==> src/rtl/mac_pkg.sv <==
// Shared constants for the 3x3 sharpen multiply-accumulate: default widths,
// the sharpen kernel, window indexing and the accumulator-width rule.
package mac_pkg;

  localparam int DATA_WIDTH_DEF = 8;
  localparam int COEF_WIDTH_DEF = 4;

  // Window indexing, raster order: i = row*3 + col.
  localparam int TAPS         = 9;
  localparam int TOP_LEFT     = 0;
  localparam int CENTRE       = 4;
  localparam int BOTTOM_RIGHT = 8;

  // Coefficient i sits at bits [i*4 +: 4]; the kernel {0,-1,0,-1,5,-1,0,-1,0}
  // is symmetric, so the packed hex reads the same from either end.
  localparam logic [TAPS*COEF_WIDTH_DEF-1:0] SHARPEN_KERNEL = 36'h0F0F5F0F0;

  // Nine products of a (DATA_WIDTH+1)-bit zero-extended pixel and a signed
  // coefficient never overflow this width.
  function automatic int acc_width(input int data_width, input int coef_width);
    return data_width + coef_width + 4;
  endfunction

endpackage

==> src/rtl/mac_sat.sv <==
// Combinational clamp of a signed accumulator to an unsigned pixel:
// negative -> 0, above the pixel range -> all ones, otherwise pass-through.
module mac_sat
  import mac_pkg::*;
#(
  parameter int DATA_WIDTH = DATA_WIDTH_DEF,
  parameter int ACC_WIDTH  = acc_width(DATA_WIDTH_DEF, COEF_WIDTH_DEF)
) (
  input  logic signed [ACC_WIDTH-1:0]  sum_i,
  output logic        [DATA_WIDTH-1:0] pix_o
);

  always_comb begin
    // NOTE: pix_o gets a default before any branch so no path leaves it
    // unassigned; otherwise synthesis infers a latch.
    pix_o = sum_i[DATA_WIDTH-1:0];
    if (sum_i[ACC_WIDTH-1]) begin
      pix_o = '0;
    end else if (|sum_i[ACC_WIDTH-2:DATA_WIDTH]) begin
      pix_o = '1;
    end
  end

endmodule

==> src/rtl/mac.sv <==
// Two-stage 3x3 convolution MAC: stage 1 registers nine signed products,
// stage 2 sums them through an adder tree, saturates and registers the pixel.
module mac
  import mac_pkg::*;
#(
  parameter int                        DATA_WIDTH = DATA_WIDTH_DEF,
  parameter int                        COEF_WIDTH = COEF_WIDTH_DEF,
  parameter logic [TAPS*COEF_WIDTH-1:0] KERNEL    = SHARPEN_KERNEL
) (
  input  logic                       clk,
  input  logic                       rst,
  input  logic [TAPS*DATA_WIDTH-1:0] inPixel,
  input  logic                       inPixelValid,
  output logic [DATA_WIDTH-1:0]      outPixel,
  output logic                       outPixelValid
);

  localparam int PROD_WIDTH = DATA_WIDTH + COEF_WIDTH + 1;
  localparam int ACC_WIDTH  = acc_width(DATA_WIDTH, COEF_WIDTH);

  logic signed [PROD_WIDTH-1:0] prod_d [TAPS];
  logic signed [PROD_WIDTH-1:0] prod_q [TAPS];
  logic                         valid1_q;

  logic signed [ACC_WIDTH-1:0]  prod_ext [TAPS];
  logic signed [ACC_WIDTH-1:0]  sum_l1   [4];
  logic signed [ACC_WIDTH-1:0]  sum_l2   [2];
  logic signed [ACC_WIDTH-1:0]  sum_d;

  logic [DATA_WIDTH-1:0]        sat_d;
  logic [DATA_WIDTH-1:0]        out_q;
  logic                         valid2_q;

  // Per-tap multiplier: the pixel gains a zero sign bit so it multiplies as
  // a non-negative signed value against the two's-complement coefficient.
  for (genvar i = 0; i < TAPS; i++) begin : g_tap
    logic signed [DATA_WIDTH:0]   pix_s;
    logic signed [COEF_WIDTH-1:0] coef_s;

    assign pix_s       = $signed({1'b0, inPixel[i*DATA_WIDTH +: DATA_WIDTH]});
    assign coef_s      = $signed(KERNEL[i*COEF_WIDTH +: COEF_WIDTH]);
    assign prod_d[i]   = PROD_WIDTH'(pix_s) * PROD_WIDTH'(coef_s);
    assign prod_ext[i] = ACC_WIDTH'(prod_q[i]);
  end

  always_ff @(posedge clk) begin
    if (!rst) begin
      // NOTE: the product bank is a small register array, not a RAM, so it
      // is cleared in reset like any other pipeline flop.
      for (int i = 0; i < TAPS; i++) begin
        prod_q[i] <= '0;
      end
      valid1_q <= 1'b0;
    end else begin
      // NOTE: non-blocking assignments keep every flop sampling pre-edge
      // values, independent of statement order.
      valid1_q <= inPixelValid;
      if (inPixelValid) begin
        for (int i = 0; i < TAPS; i++) begin
          prod_q[i] <= prod_d[i];
        end
      end
    end
  end

  // Balanced tree: four pair sums, two quad sums, then the odd ninth tap.
  for (genvar j = 0; j < 4; j++) begin : g_l1
    assign sum_l1[j] = prod_ext[2*j] + prod_ext[2*j+1];
  end

  assign sum_l2[0] = sum_l1[0] + sum_l1[1];
  assign sum_l2[1] = sum_l1[2] + sum_l1[3];
  assign sum_d     = sum_l2[0] + sum_l2[1] + prod_ext[TAPS-1];

  mac_sat #(
    .DATA_WIDTH (DATA_WIDTH),
    .ACC_WIDTH  (ACC_WIDTH)
  ) u_sat (
    .sum_i (sum_d),
    .pix_o (sat_d)
  );

  always_ff @(posedge clk) begin
    if (!rst) begin
      out_q    <= '0;
      valid2_q <= 1'b0;
    end else begin
      valid2_q <= valid1_q;
      if (valid1_q) begin
        out_q <= sat_d;
      end
    end
  end

  assign outPixel      = out_q;
  assign outPixelValid = valid2_q;

endmodule

==> config.mk <==
export PLATFORM = ihp-sg13g2
export DESIGN_NAME = mac
export DESIGN_NICKNAME = d
export VERILOG_FILES = /design/src/rtl/mac_pkg.sv /design/src/rtl/mac_sat.sv /design/src/rtl/mac.sv
export SDC_FILE = /design/constraint.sdc
export NUM_CORES = 1
export LEC_CHECK = 0
export BUFFER_PORTS_ARGS = -buffer_cell sg13g2_buf_2
export CORE_MARGIN = 25
export CORE_UTILIZATION = 54
export DETAILED_ROUTE_END_ITERATION = 8
export PLACE_DENSITY = 0.79
export SYNTH_ARGS = -nofsm -noshare
export SYNTH_HDL_FRONTEND = slang
export SYNTH_HIERARCHICAL = 1
export SYNTH_SLANG_ARGS = --single-unit
==> constraint.sdc <==
create_clock -name clk -period 3.2 [get_ports clk]
set_clock_uncertainty 0.1 [all_clocks]
set_input_delay 0.16 -clock clk [delete_from_list [all_inputs] [get_ports clk]]
set_output_delay 0.16 -clock clk [all_outputs]
set_load 0.005 [all_outputs]
# Word level (Yosys, flattened, before mapping)
# Memories as Yosys holds them, arrays and structs flattened.
# Index checks and enable logic that the tools add are counted.
[totals]
elab_cells = 42
output_inout_bits = 9
inputBits = 75
memories = 1
ram_bits = 117
reg_bits = 10
[classes]
mux = 15
n_reduce_logical = 1
n_bitwise = 9
n_mul = 1
addsub = 12
[mem_list]
columns = ["memory", "words", "width", "read_ports", "rd_clocked_by_memory_dff", "write_ports", "line", "text"]
rows = [
  ["prod_q", 9, 13, 9, 0, 9, "mac.sv:22", "logic signed [PROD_WIDTH-1:0] prod_q [TAPS];"],
]
[op_table]
columns = ["cell", "count"]
rows = [
  ["$mux 13", 9],
  ["$add 13x13->14", 4],
  ["$neg 8->13", 4],
  ["$add 14x14->15", 2],
  ["$add 15x15->16", 1],
  ["$add 16x13->16", 1],
  ["$mux 8", 2],
  ["$mul 8x3->11 const B", 1],
  ["$or 1x1->1", 9],
  ["$reduce_or 7->1", 1],
  ["$mux 1", 4],
]

# Logic depth before layout (Yosys ltp)
# Gate-level depths: netlist of the first run.
# An unclocked memory read counts as a cell.
[logic_depth]
depth_word = 8
depth_mapped = 24
mapped_depth_nobuf = 19

# Modules after synthesis
# The synthesis of the first run kept the hierarchy.
[modules_own_cells]
columns = ["mod", "area_each_um2", "cells_each", "seq_area_each_um2", "instances"]
rows = [
  ["mac", 9743.0, 755, 2792.4, 1],
  ["mac_sat", 181.4, 17, 0.0, 1],
]

# Worst setup path after synthesis of the first run
# No wires, ideal clock.
[synth_timing]
path_kind = "register to register"
from = "mem prod_q[0][70] (netlist bit)"
to = "reg out_q[4], in the netlist outPixel[4]"
stages_incl_launch_ff = 21
setup_ns = 0.126
t_arrival_ns = 2.885
slack_ns = 0.089
period_less_slack_ns = 3.111
cell_sequence = "dfrbpq_1 xor2_1 xnor2_1 xnor2_1 xnor2_1 or4_2 nand4_1 nor3_2 a21oi_2 o21ai_1 nand4_1 a221oi_1 buf_4 or3_2 and4_1 a221oi_1 xnor2_1 nor4_2 a21oi_1 nand2_1 a21oi_1"
[synth_rtl]
columns = ["element", "line", "text"]
rows = [
  ["from (decl)", "mac.sv:22", ""],
  ["to (signal assigned)", "mac.sv:90", "out_q <= sat_d;"],
  ["to (decl)", "mac.sv:31", "logic [DATA_WIDTH-1:0] out_q;"],
]

==> impl_metrics.env, run 1 <==
export IMPL_status="finished with violations"
export IMPL_violations="max-fanout violations, negative setup slack"
export IMPL_yosys_most_used_dff="dfrbpq_1"
export IMPL_cts_tree="built"
export IMPL_place_area_um2=10800
export IMPL_final_max_slew_viol_count=0
export IMPL_grt_pass1_wl_mm=33.8
export IMPL_antenna_found_initial=0
export IMPL_die_h_um=186
export IMPL_wirelength_mm=20.8
export IMPL_min_path_type="primary input to flop"
export IMPL_drv_fanout=1
export IMPL_synth_simple_area_share_pct=31.0
export IMPL_fmax_mhz=294
export IMPL_ant_nets=0
export IMPL_root_buffer="buf_4"
export IMPL_cts_sinks=57
export IMPL_via_per_inst=6.00
export IMPL_insertion_delay_ns=0.34
export IMPL_yosys_warnings=5
export IMPL_dp_hpwl_mm=15.6
export IMPL_reg2reg_depth=25
export IMPL_synthXorXnorAreaFrac_pct=14.8
export IMPL_cp_end_kind="flop"
export IMPL_leakage_nw=425
export IMPL_synth_compound_area_share_pct=18.2
export IMPL_grt_pass1_vias=5665
export IMPL_gp_congestion=0.516
export IMPL_grt_overflow=0
export IMPL_clockBufferDepth=2
export IMPL_fin_setup_tns_ns=-1.42
export IMPL_criticalPathCategory="flop to flop"
export IMPL_vias=5949
export IMPL_core_um2=17800
export IMPL_cp_start_kind="flop"
export IMPL_globalRoutemetal2Util_pct=22.9
export IMPL_worst_pin_slew_ns=0.306
export IMPL_drive_gt1_share_pct=12.9
export IMPL_ys_seq_area_share_pct=28.1
export IMPL_grt_start_max_net_pins=17
export IMPL_holdWs_ns=0.0223
export IMPL_synthesis_area_um2=9920
export IMPL_syn_avg_cell_area_um2=12.9
export IMPL_htree_levels=4
export IMPL_drv_cap=0
export IMPL_clk_pin_slew_ns=0.03
export IMPL_area_growth_pct=23.8
export IMPL_rsz0062_at_grt="yes"
export IMPL_hold_violations=0
export IMPL_start_util_pct=55.6
export IMPL_diodes=0
export IMPL_dp_slack_ns=-0.244
export IMPL_n_tap_cell=0
export IMPL_numCtsBuffers=17
export IMPL_synth_seq_cells=57
export IMPL_rows=35
export IMPL_p_per_area_nw_per_um2=207
export IMPL_stdcell_area_um2=12300
export IMPL_whs_path_depth=4
export IMPL_vdd_drop_max_uv=2990
export IMPL_io_pins=84
export IMPL_synth_cells=772
export IMPL_die_w_um=186
export IMPL_top_usage_layer="Metal2"
export IMPL_die_area_um2=34400
export IMPL_setup_viol=8
export IMPL_fin_nets=1061
export IMPL_cp_max_fo=8
export IMPL_layout_setup_ws_ns=-0.198
export IMPL_fill_cells=882
export IMPL_synth_comb_area_leader="simple AND/OR/NAND/NOR gates"
export IMPL_synthMuxAreaShare_pct=2.21
export IMPL_max_slew_margin_pct=87.8
export IMPL_port_buffers=51
export IMPL_grt_use_metal4_pct=0.487
export IMPL_drtPass1Iterations=5
export IMPL_finalCritPeriodShare_pct=106
export IMPL_post_drt_wl_per_cell_um=20.9
export IMPL_layout_min_cycle_time_ns=3.40
export IMPL_critPathArrivalTime_ns=3.51
export IMPL_metal3_usage_pct=11.2
export IMPL_dr_first_iter_drc_count=398
export IMPL_crit_required_ns=3.31
export IMPL_drc=0
export IMPL_globalRouteTotalUtil_pct=8.29
export IMPL_ys_types=41
[worst max-delay path, cell delays in order, from the launching register on]
cell      delay [ns]
dfrbpq_2        0.20
xor2_1          0.12
xnor2_1         0.12
buf_1           0.11
buf_1           0.07
a221oi_1        0.20
or2_1           0.18
xor2_1          0.18
o21ai_1         0.13
buf_1           0.10
a221oi_1        0.12
a21o_1          0.13
nand3_1         0.12
nand4_1         0.09
a221oi_1        0.09
buf_2           0.13
or3_2           0.19
nand3_1         0.07
buf_1           0.09
or4_1           0.15
nand2_2         0.09
buf_8           0.10
nor4_1          0.19
a21oi_1         0.11
nand2_1         0.05
a21oi_1         0.06
[sequential cells by signal, indices dropped and copies added (netlist names)]
name	flops
prod_q	47
outPixel	8
outPixelValid	1
valid1_q	1
[final timing paths]
check                startpoint             to  slack, ns
setup / recovery  prod_q[0][67]    outPixel[3]      -0.20
setup reg to reg  prod_q[0][67]    outPixel[3]      -0.20
hold / removal      inPixel[29]  prod_q[0][44]       0.02
hold reg to reg     outPixel[6]    outPixel[6]       0.21
[metrics by stage]
step / util [%] / std cells / power, W
2_1_floorplan: - / 828 / 0.00162
3_3_place_gp: 60.8 / 892 / 0.00177
3_5_place_dp: 60.8 / 892 / 0.00180
4_1_cts: 68.1 / 977 / 0.00251
5_1_grt: 68.8 / 991 / 0.00267
6_report: 68.8 / 991 / 0.00254
[layout by cell type (no fill, tap or decap), drive strengths merged, types with 34 or more instances in the layout]
cell type | netlist | layout
xnor2 | 81 | 81
nor2 | 79 | 79
nand2 | 81 | 81
a21oi | 85 | 85
nand2b | 34 | 34
dlygate4sd3 | 0 | 35
o21ai | 54 | 54
tiehi | 1 | 57
dfrbpq | 57 | 57
nor2b | 34 | 34
buf | 50 | 171
[cell families (layout without fill, tap and decap cells)]
family / Yosys count / after routing
muxes: 12 / 12
and+or+nand+nor: 350 / 350
DFF: 57 / 57
buffers and inverters: 71 / 234
other: 1 / 57
AOI/OAI and AO/OA: 180 / 180
xor gates and xnor gates: 101 / 101
[cell type report]
cell class              instances  area, µm²  share of cell area (%)
multi-input cells             643       6660                    54.2
repair buffers                189       1870                    15.2
flip-flops and latches         57       2800                    22.8
inverters                      21        114                   0.931
clock buffers                  17        392                    3.19
tie cells                      57        414                    3.37
clock inverters                 7       38.1                   0.310
[synth_stat cells, types with 17 or more instances]
cell      instances  area share (%)
a21o_1           17             2.2
a21oi_1          82             7.5
and2_1           19             1.7
buf_1            41             3.0
dfrbpq_1         57              28
inv_1            21             1.2
nand2_1          79             5.8
nand2b_1         34             3.1
nand3_1          19             1.7
nor2_1           76             5.6
nor2b_1          34             3.1
nor3_1           18             1.6
o21ai_1          54             4.9
xnor2_1          81              12
xor2_1           20             2.9
[metal layers]
layer	up-vias	routed length, µm	part of all wire (%)
Metal1	3037	-	-
Metal2	2615	11200	54
Metal3	297	7970	38
Metal4	0	1600	7.7
Metal5	-	0	0
[where the power goes]
group          internal (W)  total [W]  switching (W)
sequential          0.00102    0.00105      0.0000295
combinational      0.000403   0.000875       0.000472
clock              0.000383   0.000610       0.000227
[timing repair]
action / in CTS / in global routing
resized for setup: 20 / 5
hold buffers: 33 / 2
pin swaps: 39 / 9
endpoints found under the setup margin: 8 / 8
setup buffers: 28 / 12
hold endpoints to repair: 30 / 2
No activity file was read; power rests on OpenSTA's default activity.
==> run 2, diff against run 1 <==
--- a/config.mk
+++ b/config.mk
@@ -10,6 +10,8 @@
 export CORE_UTILIZATION = 54
 export DETAILED_ROUTE_END_ITERATION = 8
 export PLACE_DENSITY = 0.79
+export SKIP_CTS_REPAIR_TIMING = 1
+export SLEW_MARGIN = 10
 export SYNTH_ARGS = -nofsm -noshare
 export SYNTH_HDL_FRONTEND = slang
 export SYNTH_HIERARCHICAL = 1
==> impl_metrics.env, run 2 (same netlist as run 1, synthesis figures left out) <==
export IMPL_grt_start_max_net_pins=17
export IMPL_p_per_area_nw_per_um2=209
export IMPL_drc=0
export IMPL_vdd_drop_max_uv=2310
export IMPL_drv_cap=0
export IMPL_cts_tree="built"
export IMPL_fin_nets=1049
export IMPL_area_growth_pct=23.7
export IMPL_worst_pin_slew_ns=0.306
export IMPL_cts_sinks=57
export IMPL_die_area_um2=34400
export IMPL_fin_setup_tns_ns=-1.38
export IMPL_gp_congestion=0.516
export IMPL_grt_pass1_wl_mm=31.6
export IMPL_die_h_um=186
export IMPL_setup_viol=8
export IMPL_fill_cells=878
export IMPL_grt_pass1_vias=5373
export IMPL_layout_min_cycle_time_ns=3.39
export IMPL_rsz0062_at_grt="yes"
export IMPL_io_pins=84
export IMPL_antenna_found_initial=0
export IMPL_cp_start_kind="flop"
export IMPL_criticalPathCategory="flop to flop"
export IMPL_htree_levels=4
export IMPL_layout_setup_ws_ns=-0.193
export IMPL_port_buffers=51
export IMPL_power_w=0.00257
export IMPL_hold_violations=0
export IMPL_leakage_nw=425
export IMPL_violations="max-fanout violations, negative setup slack"
export IMPL_cp_end_kind="flop"
export IMPL_post_drt_wl_per_cell_um=20.9
export IMPL_dp_hpwl_mm=15.6
export IMPL_globalRouteTotalUtil_pct=7.73
export IMPL_drive_gt1_share_pct=14.6
export IMPL_cp_max_fo=8
export IMPL_critPathArrivalTime_ns=3.50
export IMPL_clk_pin_slew_ns=0.03
export IMPL_status="finished with violations"
export IMPL_rows=35
export IMPL_n_tap_cell=0
export IMPL_clockBufferDepth=2
export IMPL_core_um2=17800
export IMPL_fmax_mhz=295
export IMPL_start_util_pct=55.6
export IMPL_max_slew_margin_pct=87.8
export IMPL_root_buffer="buf_4"
export IMPL_drv_fanout=1
export IMPL_vias=5892
export IMPL_diodes=0
export IMPL_wirelength_mm=20.5
export IMPL_die_w_um=186
export IMPL_numCtsBuffers=17
export IMPL_dr_first_iter_drc_count=369
export IMPL_regMostFlops="prod_q"
export IMPL_final_cell_mix="xnor2_1, buf_1, nor2_1"
export IMPL_place_area_um2=10800
export IMPL_finalCritPeriodShare_pct=106
export IMPL_ant_nets=0
export IMPL_grt_overflow=0
export IMPL_drtPass1Iterations=5
export IMPL_stdcell_area_um2=12300
export IMPL_min_path_type="primary input to flop"
export IMPL_largest_reg_flops=47
export IMPL_via_per_inst=6.02
export IMPL_final_max_slew_viol_count=0
export IMPL_insertion_delay_ns=0.34
export IMPL_crit_required_ns=3.31
export IMPL_dp_slack_ns=-0.244
[run 2: final cells by class]
cell class                      count  area, µm²  share of cell area (%)
Multi-Input combinational cell    643       6780                    55.2
Sequential cell                    57       2800                    22.8
Timing Repair Buffer              177       1730                    14.1
Tie cell                           57        414                    3.37
Clock buffer                       17        392                    3.19
Inverter                           21        114                   0.931
Clock inverter                      7       38.1                   0.310
[run 2: per-stage QoR]
step                cells  hold slack, ns  utilization, %
floorplan             828           0.147               -
global placement      892           0.192            60.8
CTS                   916          -0.125            63.2
finish                979         0.00320            68.8
detailed placement    892           0.203            60.8
global route          979        -0.00396            68.8
[run 2: worst max-delay path: stages (launching register included)]
cell and delay [ns]:
dfrbpq_1 0.19, xnor2_1 0.16, xnor2_1 0.16, buf_2 0.14
a21oi_1 0.05, nor3_2 0.19, or4_2 0.16, nand4_1 0.12
buf_2 0.12, nor3_2 0.14, nand2_1 0.10, a221oi_1 0.20
a21oi_1 0.13, a221oi_1 0.12, buf_2 0.15, buf_1 0.09
a21o_1 0.10, a21oi_1 0.06, o21ai_1 0.13, xnor2_1 0.12
buf_4 0.14, nor4_2 0.16, a21oi_2 0.09, nand2_1 0.05
a21oi_1 0.05
[run 2: worst paths after layout]
check,slack (ns),to,from,cells after the start
setup / recovery,-0.19,outPixel[0],prod_q[0][68],24
setup reg to reg,-0.19,outPixel[0],prod_q[0][68],24
hold reg to reg,0.21,outPixel[6],outPixel[6],2
hold / removal,0.003,prod_q[0][97],inPixel[62],4
[run 2: layer usage]
metal | vias up | wire length (µm) | track usage (%)
Metal4 | 4 | 1320 | 0.382
Metal3 | 253 | 8060 | 11.0
Metal5 | - | 10 | 0
Metal2 | 2619 | 11100 | 20.7
Metal1 | 3016 | - | -
[run 2: report_power, final]
part / internal [W] / switching [W]
combinational: 0.000407 / 0.000496
clock: 0.000383 / 0.000228
sequential: 0.00102 / 0.0000300
total: 0.00181 / 0.000753
==> run 3, diff against run 2 <==
--- a/config.mk
+++ b/config.mk
@@ -7,9 +7,8 @@
 export LEC_CHECK = 0
 export BUFFER_PORTS_ARGS = -buffer_cell sg13g2_buf_2
 export CORE_MARGIN = 25
-export CORE_UTILIZATION = 54
+export CORE_UTILIZATION = 41
 export DETAILED_ROUTE_END_ITERATION = 8
-export PLACE_DENSITY = 0.79
 export SKIP_CTS_REPAIR_TIMING = 1
 export SLEW_MARGIN = 10
 export SYNTH_ARGS = -nofsm -noshare
==> impl_metrics.env, run 3 (same netlist as run 1, synthesis figures left out) <==
export IMPL_n_tap_cell=0
export IMPL_largest_reg_flops=47
export IMPL_cts_tree="built"
export IMPL_violations="max-fanout violations, negative setup slack"
export IMPL_holdWs_ns=0.00255
export IMPL_fin_nets=1063
export IMPL_crit_required_ns=3.29
export IMPL_status="finished with violations"
export IMPL_cp_start_kind="flop"
export IMPL_antenna_found_initial=0
export IMPL_numCtsBuffers=17
export IMPL_final_max_slew_viol_count=0
export IMPL_cp_max_fo=6
export IMPL_globalRouteTotalUtil_pct=5.96
export IMPL_dp_hpwl_mm=14.6
export IMPL_whs_path_depth=4
export IMPL_rsz0062_at_grt="yes"
export IMPL_setup_viol=4
export IMPL_vdd_drop_max_uv=9470
export IMPL_drv_fanout=1
export IMPL_die_area_um2=42300
export IMPL_cts_sinks=57
export IMPL_port_buffers=51
export IMPL_cpMaxStageDelayCell="dfrbpq_1"
export IMPL_dr_first_iter_drc_count=238
export IMPL_leakage_nw=743
export IMPL_final_cell_mix="buf_1, xnor2_1, a21oi_1"
export IMPL_die_h_um=206
export IMPL_drc=0
export IMPL_min_path_type="primary input to flop"
export IMPL_p_per_area_nw_per_um2=238
export IMPL_via_per_inst=5.55
export IMPL_die_w_um=206
export IMPL_criticalPathCategory="flop to flop"
export IMPL_ant_nets=0
export IMPL_layout_setup_ws_ns=-0.0170
export IMPL_reg2reg_depth=22
export IMPL_worst_pin_slew_ns=0.304
export IMPL_critPathArrivalTime_ns=3.30
export IMPL_htree_levels=4
export IMPL_start_util_pct=42.3
export IMPL_wl_metal2_mm=9.98
export IMPL_max_slew_margin_pct=87.9
export IMPL_fill_cells=1410
export IMPL_critPathMaxStageDelay_ns=0.21
export IMPL_crit_cells=22
export IMPL_cp_cell_sequence="o21ai_1 -> and2_2 -> xnor2_1 -> a21o_1 -> nand4_1 -> a21o_1 -> buf_2 -> a221oi_1 -> a21o_1 -> nand3_1 -> nand4_1 -> a221oi_1 -> buf_2 -> or3_2 -> a21oi_1 -> or4_1 -> nand2_2 -> buf_1 -> nor4_1 -> a21oi_1 -> nand2_1 -> a21oi_1"
export IMPL_finalCritPeriodShare_pct=101
export IMPL_wirelength_mm=18.8
export IMPL_root_buffer="buf_8"
export IMPL_drv_cap=0
export IMPL_post_drt_wl_per_cell_um=18.9
export IMPL_grt_pass1_wl_mm=30.1
export IMPL_fmax_mhz=311
export IMPL_clockBufferDepth=2
export IMPL_vias=5507
export IMPL_core_um2=23400
export IMPL_dr_max_layer_used="Metal5"
export IMPL_layout_min_cycle_time_ns=3.22
export IMPL_diodes=0
export IMPL_area_growth_pct=25.8
export IMPL_grt_pass1_vias=5357
export IMPL_rows=40
export IMPL_clk_pin_slew_ns=0.03
export IMPL_layout_commonest_cell="buf_1"
export IMPL_grt_start_max_net_pins=17
export IMPL_route_metal4_wl_um=354
export IMPL_regMostFlops="prod_q"
export IMPL_insertion_delay_ns=0.31
export IMPL_hold_violations=0
export IMPL_drtPass1Iterations=6
export IMPL_drive_gt1_share_pct=13.0
export IMPL_metal3WireLength_mm=8.42
export IMPL_io_pins=84
export IMPL_gp_congestion=0.489
export IMPL_cp_end_kind="flop"
export IMPL_grt_overflow=0
export IMPL_path_buf_inv=3
export IMPL_power_w=0.00297
export IMPL_cp_top_family="simple AND/OR/NAND/NOR gates"
run 3: cell count changes in the layout (fill, tap and decap cells not counted), sizes merged:
cell | previous run | this run
dlygate4sd3 | 31 | 11
buf | 163 | 197
run 3: area by class of cell:
type / count / area (µm²) / share of cell area (%)
multi-input cells: 643 / 6740 / 53.9
inverters: 21 / 114 / 0.915
flip-flops and latches: 57 / 2800 / 22.4
clock inverters: 7 / 38.1 / 0.305
clock buffers: 17 / 749 / 6.00
tie cells: 57 / 414 / 3.31
repair buffers: 191 / 1640 / 13.1
run 3: layer usage:
metal	vias to the layer above	GRT usage [%]
Metal5	-	0
Metal4	2	0
Metal3	71	9.98
Metal2	2390	14.3
Metal1	3044	-
run 3: worst reg2reg max path, stage delays in order, from the launching register on:
cell	delay [ns]
dfrbpq_1	0.21
o21ai_1	0.21
and2_2	0.18
xnor2_1	0.14
a21o_1	0.16
nand4_1	0.12
a21o_1	0.15
buf_2	0.09
a221oi_1	0.14
a21o_1	0.13
nand3_1	0.12
nand4_1	0.08
a221oi_1	0.08
buf_2	0.12
or3_2	0.20
a21oi_1	0.10
or4_1	0.16
nand2_2	0.13
buf_1	0.12
nor4_1	0.16
a21oi_1	0.10
nand2_1	0.05
a21oi_1	0.05
run 3: path summary, 6_finish.rpt:
kind                            slack, ns             to           from
worst max-delay path                -0.02    outPixel[2]  prod_q[0][65]
worst min-delay path                0.003  prod_q[0][15]    inPixel[10]
worst max register to register      -0.02    outPixel[2]  prod_q[0][65]
worst min register to register       0.20    outPixel[0]    outPixel[0]
run 3: stage by stage:
step | instance area [µm²] | setup slack, ns | utilization [%] | TNS (ns) | std cells
after floorplan | 10300 | 0.0886 | - | 0 | 828
after global placement | 11100 | -0.0643 | 47.4 | -0.403 | 927
after detailed placement | 11100 | -0.116 | 47.4 | -0.818 | 927
after CTS | 11900 | -0.146 | 50.7 | -1.03 | 951
after global routing | 12500 | -0.316 | 53.3 | -2.29 | 993
final | 12500 | -0.0170 | 53.3 | -0.0306 | 993
run 3: where the power goes:
part	switching (W)	internal (W)	total (W)
registers	0.0000271	0.00102	0.00105
clock network	0.000293	0.000754	0.00105
logic	0.000463	0.000408	0.000871
